===== src/rtl/gumnut_int_ctrl_if.sv =====
// gumnut_int_ctrl_if: Gumnut I/O port bus between the CPU (master) and a port peripheral (slave).
interface gumnut_int_ctrl_if;
  logic       port_cyc_i;
  logic       port_stb_i;
  logic       port_we_i;
  logic [7:0] port_adr_i;
  logic [7:0] port_dat_i;
  logic [7:0] port_dat_o;
  logic       port_ack_o;
  modport master (
    output port_cyc_i, port_stb_i, port_we_i, port_adr_i, port_dat_i,
    input  port_dat_o, port_ack_o
  );
  modport slave (
    input  port_cyc_i, port_stb_i, port_we_i, port_adr_i, port_dat_i,
    output port_dat_o, port_ack_o
  );
endinterface


===== src/rtl/gumnut_int_ctrl.sv =====
// gumnut_int_ctrl: prioritised edge-triggered interrupt controller on the Gumnut port bus.
module gumnut_int_ctrl #(
  parameter int         NUM_SRC  = 4,
  parameter logic [7:0] BASE_ADR = 8'hF0
) (
  input  logic               clk_i,
  input  logic               rst_i,
  gumnut_int_ctrl_if.slave   bus,
  input  logic [NUM_SRC-1:0] irq_i,
  output logic               int_req_o,
  input  logic               int_ack_i
);
  localparam logic [7:0] SRC_M = 8'((1 << NUM_SRC) - 1);
  typedef enum logic [1:0] {IDLE, REQ, SERVICE} state_t;
  state_t             state_q, state_d;
  logic [NUM_SRC-1:0] irq_q;
  logic [7:0]         pend_q, pend_d, mask_q, mask_d, vec_q, vec_d, dat_q, dat_d;
  logic [7:0]         active, take, rdata;
  logic               gen_q, gen_d, ack_q, hit, wr;
  logic [1:0]         off;
  logic [2:0]         id;
  always_comb begin
    off    = bus.port_adr_i[1:0];
    hit    = bus.port_cyc_i & bus.port_stb_i & (bus.port_adr_i[7:2] == BASE_ADR[7:2]) & ~ack_q;
    wr     = hit & bus.port_we_i;
    active = gen_q ? pend_q & mask_q : 8'h00;
    id     = 3'd0;
    for (int i = NUM_SRC - 1; i >= 0; i--) id = active[i] ? 3'(i) : id;
    take    = 8'h00;
    state_d = state_q;
    vec_d   = vec_q;
    if (state_q == IDLE && active != 8'h00) state_d = REQ;
    else if (state_q == REQ && int_ack_i) begin
      state_d = SERVICE;
      take    = active != 8'h00 ? 8'h01 << id : 8'h00;
      vec_d   = active != 8'h00 ? {5'b10000, id} : 8'h00;
    end else if (state_q == SERVICE && wr && off == 2'd2) begin
      state_d = IDLE;
      vec_d   = 8'h00;
    end
    // a new edge beats a software or acknowledge clear in the same cycle
    pend_d = (pend_q & ~(wr && off == 2'd0 ? bus.port_dat_i : 8'h00) & ~take) | 8'(irq_i & ~irq_q);
    mask_d = wr && off == 2'd1 ? bus.port_dat_i & SRC_M : mask_q;
    gen_d  = wr && off == 2'd3 ? bus.port_dat_i[0] : gen_q;
    rdata  = off == 2'd0 ? pend_q : off == 2'd1 ? mask_q : off == 2'd2 ? vec_q : {7'b0, gen_q};
    dat_d  = hit && !bus.port_we_i ? rdata : 8'h00;
  end
  always_ff @(posedge clk_i or negedge rst_i) begin
    if (!rst_i) begin
      state_q <= IDLE;
      irq_q   <= '0;
      pend_q  <= 8'h00;
      mask_q  <= 8'h00;
      vec_q   <= 8'h00;
      gen_q   <= 1'b0;
      ack_q   <= 1'b0;
      dat_q   <= 8'h00;
    end else begin
      state_q <= state_d;
      irq_q   <= irq_i;
      pend_q  <= pend_d;
      mask_q  <= mask_d;
      vec_q   <= vec_d;
      gen_q   <= gen_d;
      ack_q   <= hit;
      dat_q   <= dat_d;
    end
  end
  assign int_req_o      = state_q == REQ;
  assign bus.port_ack_o = ack_q;
  assign bus.port_dat_o = dat_q;
endmodule


===== src/flat_wrapper.sv =====
// flat-port wrapper written by rule: the top's interface ports become plain ports
module gumnut_int_ctrl_flat 
#(
  parameter int         NUM_SRC  = 4,
  parameter logic [7:0] BASE_ADR = 8'hF0
)
  (clk_i, rst_i, irq_i, int_req_o, int_ack_i, bus_port_cyc_i, bus_port_stb_i, bus_port_we_i, bus_port_adr_i, bus_port_dat_i, bus_port_dat_o, bus_port_ack_o);
  gumnut_int_ctrl_if bus_i ();
  input  logic clk_i;
  input  logic rst_i;
  input  logic [NUM_SRC-1:0] irq_i;
  output logic int_req_o;
  input  logic int_ack_i;
  input wire logic [$bits(bus_i.port_cyc_i)-1:0] bus_port_cyc_i;
  input wire logic [$bits(bus_i.port_stb_i)-1:0] bus_port_stb_i;
  input wire logic [$bits(bus_i.port_we_i)-1:0] bus_port_we_i;
  input wire logic [$bits(bus_i.port_adr_i)-1:0] bus_port_adr_i;
  input wire logic [$bits(bus_i.port_dat_i)-1:0] bus_port_dat_i;
  output wire logic [$bits(bus_i.port_dat_o)-1:0] bus_port_dat_o;
  output wire logic [$bits(bus_i.port_ack_o)-1:0] bus_port_ack_o;
  assign bus_i.port_cyc_i = bus_port_cyc_i;
  assign bus_i.port_stb_i = bus_port_stb_i;
  assign bus_i.port_we_i = bus_port_we_i;
  assign bus_i.port_adr_i = bus_port_adr_i;
  assign bus_i.port_dat_i = bus_port_dat_i;
  assign bus_port_dat_o = bus_i.port_dat_o;
  assign bus_port_ack_o = bus_i.port_ack_o;
  gumnut_int_ctrl #(.NUM_SRC(NUM_SRC), .BASE_ADR(BASE_ADR)) u_core (.clk_i(clk_i), .rst_i(rst_i), .bus(bus_i), .irq_i(irq_i), .int_req_o(int_req_o), .int_ack_i(int_ack_i));
endmodule

===== config.mk =====
export PLATFORM = asap7
export DESIGN_NAME = gumnut_int_ctrl_flat
export DESIGN_NICKNAME = d
export VERILOG_FILES = /design/src/rtl/gumnut_int_ctrl_if.sv /design/src/rtl/gumnut_int_ctrl.sv /design/src/flat_wrapper.sv
export SDC_FILE = /design/constraint.sdc
export NUM_CORES = 1
export LEC_CHECK = 0
export ABC_AREA = 1
export BUFFER_PORTS_ARGS = -buffer_cell BUFx2_ASAP7_75t_R
export CORE_AREA = 1 1 8.7 8.9
export CORNER = TC
export CTS_CLUSTER_DIAMETER = 15
export DETAILED_ROUTE_END_ITERATION = 12
export DIE_AREA = 0 0 9.7 9.9
export GPL_ROUTABILITY_DRIVEN = 0
export PLACE_DENSITY = 0.73
export SLEW_MARGIN = 25
export SYNTH_ARGS = -nofsm -noshare
export SYNTH_HDL_FRONTEND = slang
export SYNTH_SLANG_ARGS = --single-unit
export TNS_END_PERCENT = 5

===== constraint.sdc =====
# times in ps, capacitances in fF
create_clock -name clk_i -period 280 [get_ports clk_i]
set_input_delay 42 -clock clk_i [delete_from_list [all_inputs] [get_ports clk_i]]
set_output_delay 42 -clock clk_i [all_outputs]
set_load 10 [all_outputs]

Word level (Yosys, flattened, before mapping)
Index checks and enable logic that the tools add are counted.

word-level totals
  flip-flop bits (word level) = 36
  input port bits = 26
  output and inout port bits = 10
  word-level logic and storage cells = 63

cells by class
  equal/unequal tests = 6
  bitwise operators = 14
  multiplexer cells = 19
  shift operators = 1
  reduce and logical (&&, ||, !) cells = 15

operators by type and width
  kind                 count
  $mux 8               12
  $and 8x8->8          2
  $not 8->8            2
  $mux 3               3
  $and 4x8->8          1
  $and 8x4->8          1
  $logic_and 1x1->1    8
  $mux 2               4
  $not 4->8            1
  $or 8x8->8           1
  $reduce_bool 8->1    1
  $shl 1x3->8 const A  1
  $eq 2x2->1 const B   3
  $eq 6x6->1 const B   1
  $and 1x1->1          4
  $eq 2x1->1 const B   2
  $logic_not 2->1      2
  $reduce_bool 3->1    1
  $not 1->1            2
  $reduce_and 2->1     1
  $reduce_bool 2->1    1
  $logic_not 1->1      1

Longest topological paths before layout
Gate-level depths: netlist of run 1.

  word-level depth = 13
  gate-level depth with buffers = 8
  mapped depth without buffers = 8

Worst setup path after synthesis of run 1
Ideal clock, no wire load.

  path kind = register to register
  start point = register u_core.state_q[1]
  end point = register u_core.pend_q[3]
  clock period less this slack = 243.3 ps
  data required time = 256.2 ps
  buffers on the path = 0
  path slack = 36.7 ps
  setup time = 23.8 ps
  arrival time = 219.4 ps
  cell stages (with the launch flop) = 8
  cells stage by stage = DFFASRHQNx1 > INVx3 > NOR2x2 > NAND2x2 > NOR2x2 > NAND2x2 > OAI21x1 > OAI21x1

on the way
  word-level cells in the longest chain between the ends = 7
  elaborated cells on any way between the ends = 9

ends and longest elaborated chain
  what                      RTL line               RTL
  start: declaration        gumnut_int_ctrl.sv:15  state_t state_q, state_d;
  start signal: assignment  gumnut_int_ctrl.sv:59  state_q <= state_d;
  $eq 2x1->1                -
  net int_req_o             flat_wrapper.sv:12     output logic int_req_o;
  $logic_and 1x1->1         gumnut_int_ctrl.sv:33  else if (state_q == REQ && int_ack_i) begin
  $mux 8                    gumnut_int_ctrl.sv:33
  $mux 8                    gumnut_int_ctrl.sv:32  if (state_q == IDLE && active != 8'h00) state_d = REQ;
  $not 8->8                 gumnut_int_ctrl.sv:42  pend_d = (pend_q & ~(wr && off == 2'd0 ? bus.port_dat_i : 8'h00) & ~take) | 8'(irq_i & ~irq_q);
  $and 8x8->8               gumnut_int_ctrl.sv:42
  $or 8x8->8                gumnut_int_ctrl.sv:42
  net u_core.pend_d[3]      gumnut_int_ctrl.sv:17  logic [7:0] pend_q, pend_d, mask_q, mask_d, vec_q, vec_d, dat_q, dat_d;
  end signal: assignment    gumnut_int_ctrl.sv:61  pend_q <= pend_d;
  end: declaration          gumnut_int_ctrl.sv:17

The timed path passes the listed nets, and every way through them passes these cells.
A chain may end at the register's enable or synchronous reset.

Worst setup path after layout of run 1
  start point = register u_core.state_q[1]
  end point = output int_req_o

on the way
  word-level cells in the longest chain between the ends = 1

ends and longest elaborated chain
  what              RTL line               RTL
  $eq 2x1->1        gumnut_int_ctrl.sv:69  assign int_req_o = state_q == REQ;
  end: declaration  flat_wrapper.sv:12

No other way between the ends.

==> results of run 1 <==
==> cell type report <==
class | count | area, µm²
Tie cell | 31 | 1.36
Sequential cell | 31 | 11.8
Fill cell | 316 | 26.0
Multi-Input combinational cell | 101 | 11.6
Tap cell | 56 | 1.63
Timing Repair Buffer | 43 | 3.13
Clock buffer | 7 | 0.744
Inverter | 36 | 1.74
==> placed cells by master (no fill, tap or decap) <==
cell / count
BUFx2: 48
BUFx10: 1
AND2x2: 4
AO22x1: 1
NOR2x2: 3
OR2x2: 1
AOI21x1: 5
DFFASRHQNx1: 31
INVx3: 2
NOR3x2: 2
OAI21x1: 26
NOR3x1: 4
TIEHIx1: 31
NAND3x2: 2
OR3x1: 3
OA21x2: 1
BUFx8: 1
AO21x1: 6
NOR2x1: 11
INVx1: 27
INVx2: 7
NAND3x1: 2
NAND2x1: 19
AND3x1: 4
NAND2x2: 7
==> metrics by stage <==
stage,instances,instance area [µm²],total power [mW]
2_1_floorplan,200,26.7,0.120
3_3_place_gp,290,30.7,0.133
3_5_place_dp,290,30.7,0.133
4_1_cts,305,32.0,0.222
5_1_grt,305,32.0,0.227
6_report,305,32.0,0.220
==> worst min path at each step <==
stage / from / cells past startpoint / to / slack [ps]
after floorplan: rst_i / 0 / u_core.bus.port_ack_o / 21
after global placement: irq_i[1] / 1 / u_core.irq_q[1] / 49
after detailed placement: irq_i[0] / 1 / u_core.irq_q[0] / 50
after CTS: irq_i[0] / 2 / u_core.irq_q[0] / 5
after global routing: irq_i[1] / 2 / u_core.irq_q[1] / 4
final: irq_i[0] / 2 / u_core.irq_q[0] / 6
==> layer usage <==
metal	routed length (µm)	vias up
M1	-	650
M2	148	837
M3	201	74
M4	27	25
M5	30	0
M6	0	0
M7	0	-
==> kinds of logic (layout without fill, tap and decap cells) <==
logic type             after synthesis  count (layout)
AOI/OAI and AO/OA                   39              39
and+or+nand+nor                     62              62
DFF                                 31              31
buffers and inverters               37              86
other                                1              31
==> worst max-delay path, cell delays in order (launching register included) <==
cell and delay (ps):
DFFASRHQNx1 80, INVx3 20, NOR2x2 15, BUFx2 40
==> repair_timing <==
action / CTS / global route
endpoints found under the setup margin: 0 / 0
hold endpoints to repair: 8 / 0
hold buffers: 8 / 0
==> power by group through the flow <==
stage / combinational [mW] / clock, mW / sequential [mW]
after floorplan: 0.0198 / 0 / 0.100
after global placement: 0.0322 / 0 / 0.101
after detailed placement: 0.0325 / 0 / 0.101
after CTS: 0.0344 / 0.0895 / 0.0978
after global routing: 0.0365 / 0.0929 / 0.0979
final: 0.0344 / 0.0883 / 0.0978
==> synthesized netlist by cell type <==
cell type	instances
NOR3x2	2
OA21x2	1
OAI21x1	26
AO21x1	6
NOR3x1	4
NOR2x1	11
TIEHIx1	1
DFFASRHQNx1	31
INVx3	2
AO22x1	1
NAND2x1	19
NAND3x2	2
INVx1	27
NAND3x1	2
BUFx12f	1
AND2x2	4
NOR2x2	3
OR3x1	3
INVx2	7
AOI21x1	5
NAND2x2	7
OR2x2	1
AND3x1	4
==> state kept, by name (all words and copies together), names as in the netlist <==
name and cells:
u_core.bus.port_ack_o 1, u_core.pend_q 8, u_core.bus.port_dat_o 8, u_core.mask_q 4
u_core.vec_q 3, u_core.irq_q 4, u_core.state_q 2, u_core.gen_q 1
==> metrics.csv, run 1 <==
stage,metric,value,unit
power,power.switching,0.0689,mW
timing,fin_crit,247,ps
timing,layout_worst_path_cycle_share,0.883,
yosys,synth_top_cell_by_area,DFFASRHQNx1,
routing,drc,0,
floorplanning,die_w,9.70,µm
clocking,path_clk_slew,31,ps
critical_path,path_class,flop to output port,
floorplanning,die_y,9.90,µm
layout,finalCoreUtilization,0.552,
routing,drt_iter0_markers,8,
grt,grt_max_degree,32,
yosys,synth_seq_cells,31,
critical_path,worstSetupStartpointType,flop,
clocking,cts.sink_count,31,
power,combPwrFrac,0.156,
timing,layout_setup_ws,32.7,ps
layout,fin_nets,275,
yosys,yosys_warnings,1,
yosys,synth_cells,170,
timing,hold_ws,6.25,ps
timing,finalHoldViolations,0,
critical_path,cp-endpoint,int_req_o,
grt,grt_use_m2,0.115,
timing,slew_violations,0,
layout,syn_to_final_growth,25.8,%
routing,via_per_inst,5.20,
timing,max_slew_margin,0.545,
clocking,htreeDepth,2,
critical_path,reg2reg_from,u_core.bus.port_ack_o,
routing,dr.pass1.iters,2,
layout,n_antenna_cell,0,
status,status,finished clean,
critical_path,crit_required,238,ps
timing,setup_viol,0,
power,p_seq_frac,0.444,
yosys,ys_seq_area_frac,0.462,
grt,gr-total-overflow,0,
clocking,cts_resized,0,
yosys,synth_top_area_frac,0.462,
timing,fmax,4040,MHz
routing,antenna_left,0,
grt,busiest_layer,M2,
clocking,cts_buffer_depth,2,
timing,rsz0062_at_grt,no,
grt,grtUsagem4,0.0203,
critical_path,reg2reg_depth,6,
routing,vias,1586,
power,peakVddDrop,2.20,mV
power,power-per-cell-area,6890,mW/mm²
grt,grt_util_m3,0.115,
critical_path,worstPathMaxFanout,4,
yosys,syn_avg_cell_area,0.150,µm²
grt,grt_pass1_vias,1659,
power,p_int,0.151,mW
layout,layout-drive-gt1-share,0.317,
grt,grt_pass1_wl,717,µm
critical_path,crit_start,u_core.state_q[1],
yosys,yosys-top-cells-area,"DFFASRHQNx1, OAI21x1, NAND2x1",
grt,grt_usage,0.0575,
placed_design,place_ws,43.2,ps
critical_path,end_kind,output port,
power,power.leakage,22.0,nW
timing,tns,0,ps
yosys,synth_compound_area_frac,0.172,
yosys,synth_comb_area_leader,simple AND/OR/NAND/NOR gates,
floorplanning,rows,28,
floorplanning,die-area,96.0,µm²
timing,fin_skew,5.27,ps
yosys,synth-simple-area-share,0.286,
run,maxCapViolations,0,
critical_path,rrSetupSlack,37,ps
worst_hold_path,hold_class,primary input to flop,
critical_path,crit_arrival,205,ps
floorplanning,coreArea,58.0,µm²
yosys,syn_area,25.4,µm²
placed_design,io_buffers,35,
timing,worst_pin_slew,145,ps
clocking,cts_setup_buffers,0,
clocking,cts_root_buf,BUFx2,
clocking,cts_buffers,5,
routing,routedWlPerCell,1.34,µm
clocking,cts_tree,done,
yosys,synth-xor-area-share,0,
floorplanning,pin_count,36,
power,switching_share,0.313,
placed_design,hpwl,330,µm
routing,wl,408,µm
floorplanning,start_util,0.439,
critical_path,r2r_end,u_core.mask_q[3],
yosys,synth_cell_types,23,
clocking,clock_latency,50,ps
power,clkPwrFrac,0.401,
yosys,synthAdderAreaFrac,0,
No activity file was read; power rests on OpenSTA's default activity.
==> inputs of run 2 (changes only) <==
--- a/config.mk
+++ b/config.mk
@@ -13,7 +13,7 @@
 export DETAILED_ROUTE_END_ITERATION = 12
 export DIE_AREA = 0 0 9.7 9.9
 export GPL_ROUTABILITY_DRIVEN = 0
-export PLACE_DENSITY = 0.73
+export PLACE_DENSITY = 0.76
 export SLEW_MARGIN = 25
 export SYNTH_ARGS = -nofsm -noshare
 export SYNTH_HDL_FRONTEND = slang
==> constraint.sdc (replaced) <==
# times in ps, capacitances in fF
create_clock -name clk_i -period 210 [get_ports clk_i]
set_input_delay 31.5 -clock clk_i [delete_from_list [all_inputs] [get_ports clk_i]]
set_output_delay 31.5 -clock clk_i [all_outputs]
set_load 10 [all_outputs]
==> metrics.csv, run 2 (synthesis gave the netlist of run 1 again) <==
stage,metric,value,unit,change
status,status,"complete, but fails checks",,
status,violations,negative setup slack,,
timing,rsz0062_at_grt,yes,,
power,power.switching,0.0930,mW,+35%
routing,wl,417,µm,+2.2%
routing,antenna_left,0,,unchanged
layout,syn_to_final_growth,37.0,%,
grt,grt_pass1_wl,715,µm,-0.28%
critical_path,crit_required,179,ps,-59 ps
timing,fin_skew,4.12,ps,-1.15 ps
critical_path,path_class,flop to output port,,
critical_path,worstPathMaxFanout,2,,-2
critical_path,worstSetupStartpointType,flop,,
clocking,cts_buffer_depth,2,,unchanged
placed_design,io_buffers,35,,unchanged
grt,grt_max_degree,32,,unchanged
floorplanning,pin_count,36,,unchanged
power,p_seq_frac,0.427,,-0.017
power,totalPowerFinal,0.304,mW,+38%
floorplanning,die-area,96.0,µm²,unchanged
timing,tns,-6.14,ps,-6.14 ps
placed_design,hpwl,343,µm,+3.9%
critical_path,cp_cell_sequence,INVx3 -> NOR2x2 -> BUFx6f,,
routing,wl_m4,21,µm,-22%
power,power.leakage,26.6,nW,+21%
grt,grt_pass1_vias,1716,,+3.4%
timing,finalHoldViolations,0,,unchanged
clocking,cts.sink_count,31,,unchanged
power,switching_share,0.306,,-0.00700
layout,n_antenna_cell,0,,unchanged
placed_design,dp.cells,310,,+6.9%
clocking,cts_buffers,5,,unchanged
timing,setup_viol,3,,+3
clocking,cts_root_buf,BUFx2,,
grt,gr-total-overflow,0,,unchanged
critical_path,critPathBufInv,2,,unchanged
layout,final-instance-count-excl-fill,338,,+11%
power,clkPwrFrac,0.384,,-0.017
routing,dr.pass1.iters,3,,+1
timing,fmax,4710,MHz,
critical_path,cp_top_family,flip-flops,,
clocking,cts_tree,done,,
timing,layout_worst_path_cycle_share,1.01,,
floorplanning,rows,28,,unchanged
timing,fin_crit,212,ps,
floorplanning,coreArea,58.0,µm²,unchanged
clocking,clock_latency,50,ps,about the same
power,peakVddDrop,3.33,mV,+51%
clocking,path_clk_slew,28,ps,-3 ps
layout,layout-drive-gt1-share,0.397,,+0.0799
power,combPwrFrac,0.189,,+0.033
routing,via_per_inst,5.11,,-1.8%
routing,m3RoutedLength,199,µm,-1.0%
run,maxCapViolations,0,,unchanged
critical_path,crit_arrival,181,ps,-24 ps
routing,drt_iter0_markers,6,,-2
routing,vias,1726,,+8.8%
floorplanning,die_w,9.70,µm,unchanged
layout,finalCoreUtilization,0.601,,+0.0490
critical_path,rrSetupSlack,-2,ps,-39 ps
routing,routedWlPerCell,1.23,µm,-7.8%
grt,grt_usage,0.0578,,+0.000357
timing,layout_setup_ws,-2.33,ps,-35.0 ps
routing,drc,0,,unchanged
power,power-per-cell-area,8730,mW/mm²,+27%
worst_hold_path,hold_class,primary input to flop,,
critical_path,cpPeakStageDelay,72,ps,-8 ps
floorplanning,die_y,9.90,µm,unchanged
floorplanning,start_util,0.439,,unchanged
timing,worst_pin_slew,136,ps,-9.17 ps
timing,hold_ws,3.50,ps,-2.76 ps
critical_path,end_kind,output port,,
clocking,htreeDepth,2,,unchanged
timing,max_slew_margin,0.574,,+0.0287
critical_path,crit_slowest_cell,DFFASRHQNx1,,
timing,slew_violations,0,,unchanged
layout,fin_nets,307,,+12%
layout,final_cell_mix,"BUFx2, DFFASRHQNx1, TIEHIx1",,
routing,drt-m2-wl,162,µm,+9.5%
layout,layout_commonest_cell,BUFx2,,
power,p_int,0.211,mW,+39%
run 2: stage by stage:
step           worst slack, ps  cell area [µm²]
3_5_place_dp             -3.34             32.5
3_3_place_gp            -0.693             32.5
5_1_grt                  -10.3             34.8
6_report                 -2.33             34.8
4_1_cts                  -3.76             34.5
2_1_floorplan            -31.9             26.7
run 2: layout make-up:
cell class | count | area (µm²)
repair buffers | 75 | 5.92
clock buffers | 8 | 0.787
multi-input cells | 101 | 11.6
flip-flops and latches | 31 | 11.8
well taps | 56 | 1.63
tie cells | 31 | 1.36
fillers | 314 | 23.1
inverters | 36 | 1.75
run 2: path summary, 6_finish.rpt:
path                              startpoint                        to  depth (start not counted)
max                        u_core.state_q[1]                 int_req_o                          3
min                        bus_port_dat_i[7]          u_core.pend_q[7]                          3
max reg2reg                     u_core.gen_q          u_core.pend_q[3]                          5
min reg2reg                 u_core.pend_q[7]  u_core.bus.port_dat_o[7]                          1
max in group asynchronous              rst_i     u_core.bus.port_ack_o                          2
min in group asynchronous              rst_i          u_core.mask_q[2]                          2
run 2: tightest hold or removal path, delay by kind of cell:
| kind | cells | cell delay, ps |
|---|---|---|
| AO/OA/AOI/OAI | 1 | 9 |
| buffers and inverters | 2 | 30 |
run 2: routing by layer:
layer  GRT usage  up-vias  part of all wire
M7             0        -                 0
M1             -      715                 -
M6             0        0                 0
M2         0.120      919              0.39
M5        0.0369        0             0.082
M4        0.0169       26             0.050
M3         0.112       66              0.48
run 2: power by group through the flow:
stage | clock, mW | combinational (mW) | sequential, mW
2_1_floorplan | 0 | 0.0264 | 0.134
3_3_place_gp | 0 | 0.0501 | 0.134
3_5_place_dp | 0 | 0.0504 | 0.134
4_1_cts | 0.119 | 0.0554 | 0.130
5_1_grt | 0.124 | 0.0606 | 0.130
6_report | 0.117 | 0.0574 | 0.130
run 2: what timing repair did:
action | CTS | global route
hold buffers | 16 | 3
setup endpoints to repair | 6 | 20
setup buffers | 0 | 1
hold endpoints to repair | 14 | 3
cloned | 0 | 0
resized for setup | 4 | 1
pin swaps | 2 | 1
==> inputs of run 3 (changes only) <==
==> constraint.sdc (replaced) <==
# times in ps, capacitances in fF
create_clock -name clk_i -period 210 [get_ports clk_i]
set_input_delay 63 -clock clk_i [delete_from_list [all_inputs] [get_ports clk_i]]
set_output_delay 63 -clock clk_i [all_outputs]
set_load 10 [all_outputs]
==> metrics.csv, run 3 (synthesis gave the netlist of run 1 again) <==
stage,metric,value,unit,change
floorplanning,die-area,96.0,µm²,unchanged
floorplanning,start_util,0.439,,unchanged
grt,grt_usage,0.0604,,+0.00259
layout,n_antenna_cell,0,,unchanged
power,peakVddDrop,3.55,mV,+6.4%
power,switching_share,0.309,,+0.00351
critical_path,crit_arrival,178,ps,-3 ps
floorplanning,die_y,9.90,µm,unchanged
floorplanning,rows,28,,unchanged
critical_path,end_kind,output port,,
routing,routedWlPerCell,1.31,µm,+6.4%
critical_path,worstSetupStartpointType,flop,,
timing,finalHoldViolations,0,,unchanged
layout,syn_to_final_growth,36.5,%,
routing,drt_iter0_markers,34,,+28
clocking,hold_buffers,0,,-16
layout,fin_nets,293,,-4.6%
timing,fin_skew,4.21,ps,+0.0903 ps
clocking,cts.sink_count,31,,unchanged
grt,grt_pass1_wl,741,µm,+3.6%
power,power-per-cell-area,8700,mW/mm²,-0.40%
routing,dr.pass1.iters,3,,unchanged
timing,fmax,4150,MHz,-12%
status,violations,negative setup slack,,
clocking,htreeDepth,2,,unchanged
layout,layout-drive-gt1-share,0.375,,-0.0226
routing,drc,0,,unchanged
placed_design,dp.cells,312,,+0.65%
clocking,cts_buffers,5,,unchanged
floorplanning,coreArea,58.0,µm²,unchanged
timing,setup_viol,20,,+17
timing,slew_violations,0,,unchanged
timing,rsz0062_at_grt,yes,,
power,power.switching,0.0934,mW,+0.41%
power,clkPwrFrac,0.389,,+0.005
worst_hold_path,hold_class,primary input to flop,,
critical_path,crit_required,147,ps,-32 ps
timing,tns,-139,ps,-133 ps
layout,num-fill-cells,325,,+3.5%
clocking,path_clk_slew,29,ps,+2 ps
clocking,cts_buffer_depth,2,,unchanged
placed_design,post_dp_cell_area,32.8,µm²,+0.90%
floorplanning,die_w,9.70,µm,unchanged
power,p_int,0.209,mW,-1.2%
placed_design,io_buffers,35,,unchanged
layout,final-instance-count-excl-fill,323,,-4.4%
power,combPwrFrac,0.181,,-0.008
critical_path,path_class,flop to output port,,
power,power.leakage,28.9,nW,+8.6%
routing,antenna_left,0,,unchanged
floorplanning,pin_count,36,,unchanged
clocking,cts_root_buf,BUFx2,,
layout,final_cell_mix,"DFFASRHQNx1, TIEHIx1, BUFx2",,
clocking,cts_tree,done,,
timing,layout_worst_path_cycle_share,1.15,,+0.137
timing,fin_crit,241,ps,+28.7 ps
layout,finalCoreUtilization,0.599,,-0.00201
critical_path,worstPathMaxFanout,2,,unchanged
routing,wl,424,µm,+1.7%
grt,grt_max_degree,32,,unchanged
timing,worst_pin_slew,138,ps,+1.48 ps
placed_design,hpwl,354,µm,+3.4%
layout,design_area,34.7,µm²,-0.33%
routing,vias,1674,,-3.0%
run,maxCapViolations,0,,unchanged
grt,gr-total-overflow,0,,unchanged
timing,max_slew_margin,0.569,,-0.00464
timing,layout_setup_ws,-31.1,ps,-28.7 ps
clocking,clock_latency,50,ps,about the same
status,status,"complete, but fails checks",,
placed_design,place_ws,-30.8,ps,-27.5 ps
power,p_seq_frac,0.430,,+0.003
routing,via_per_inst,5.18,,+1.5%
grt,grt_pass1_vias,1728,,+0.70%
## run 3: critical path, cell delays in order (launching register included)
cell         delay (ps)
DFFASRHQNx1          74
INVx3                16
NOR2x2               13
BUFx6f               26
## run 3: worst paths after layout
check,start,end,slack [ps],cells after the start
min in group asynchronous,rst_i,u_core.irq_q[3],28,1
max,u_core.state_q[1],int_req_o,-31,3
max in group asynchronous,rst_i,u_core.pend_q[7],146,1
min reg2reg,u_core.pend_q[7],u_core.bus.port_dat_o[7],53,1
min,irq_i[1],u_core.irq_q[1],11,1
max reg2reg,u_core.state_q[1],u_core.pend_q[2],-16,8
## run 3: metal layers
metal | track usage | wire, µm | vias to the layer above
M5 | 0.0356 | 32 | 0
M6 | 0 | 0 | 0
M7 | 0 | 0 | -
M1 | - | - | 687
M3 | 0.122 | 211 | 74
M2 | 0.120 | 149 | 888
M4 | 0.0198 | 30 | 25
## run 3: final cells by class
class,instances,area (µm²),share of cell area
repair buffers,61,5.73,0.165
clock buffers,7,0.744,0.0214
multi-input cells,101,11.7,0.338
tie cells,31,1.36,0.0391
well taps,56,1.63,0.0470
flip-flops and latches,31,11.8,0.339
inverters,36,1.78,0.0512
## run 3: power by group through the flow
stage          Sequential [mW]  Combinational [mW]  Clock, mW
6_report                 0.130              0.0547      0.117
5_1_grt                  0.130              0.0577      0.124
4_1_cts                  0.130              0.0536      0.118
3_5_place_dp             0.134              0.0519          0
3_3_place_gp             0.134              0.0513          0
2_1_floorplan            0.134              0.0264          0
## run 3: timing repair
action,in CTS,in global routing
setup endpoints to repair,26,29
setup buffers,3,1
resized for setup,35,1
pin swaps,2,0
hold endpoints to repair,0,0
## run 3: stage by stage
step           power, mW  hold slack (ps)
6_report           0.302             11.0
5_1_grt            0.312             6.80
4_1_cts            0.302             10.5
3_5_place_dp       0.186             57.8
3_3_place_gp       0.185             57.3
2_1_floorplan      0.160             41.8
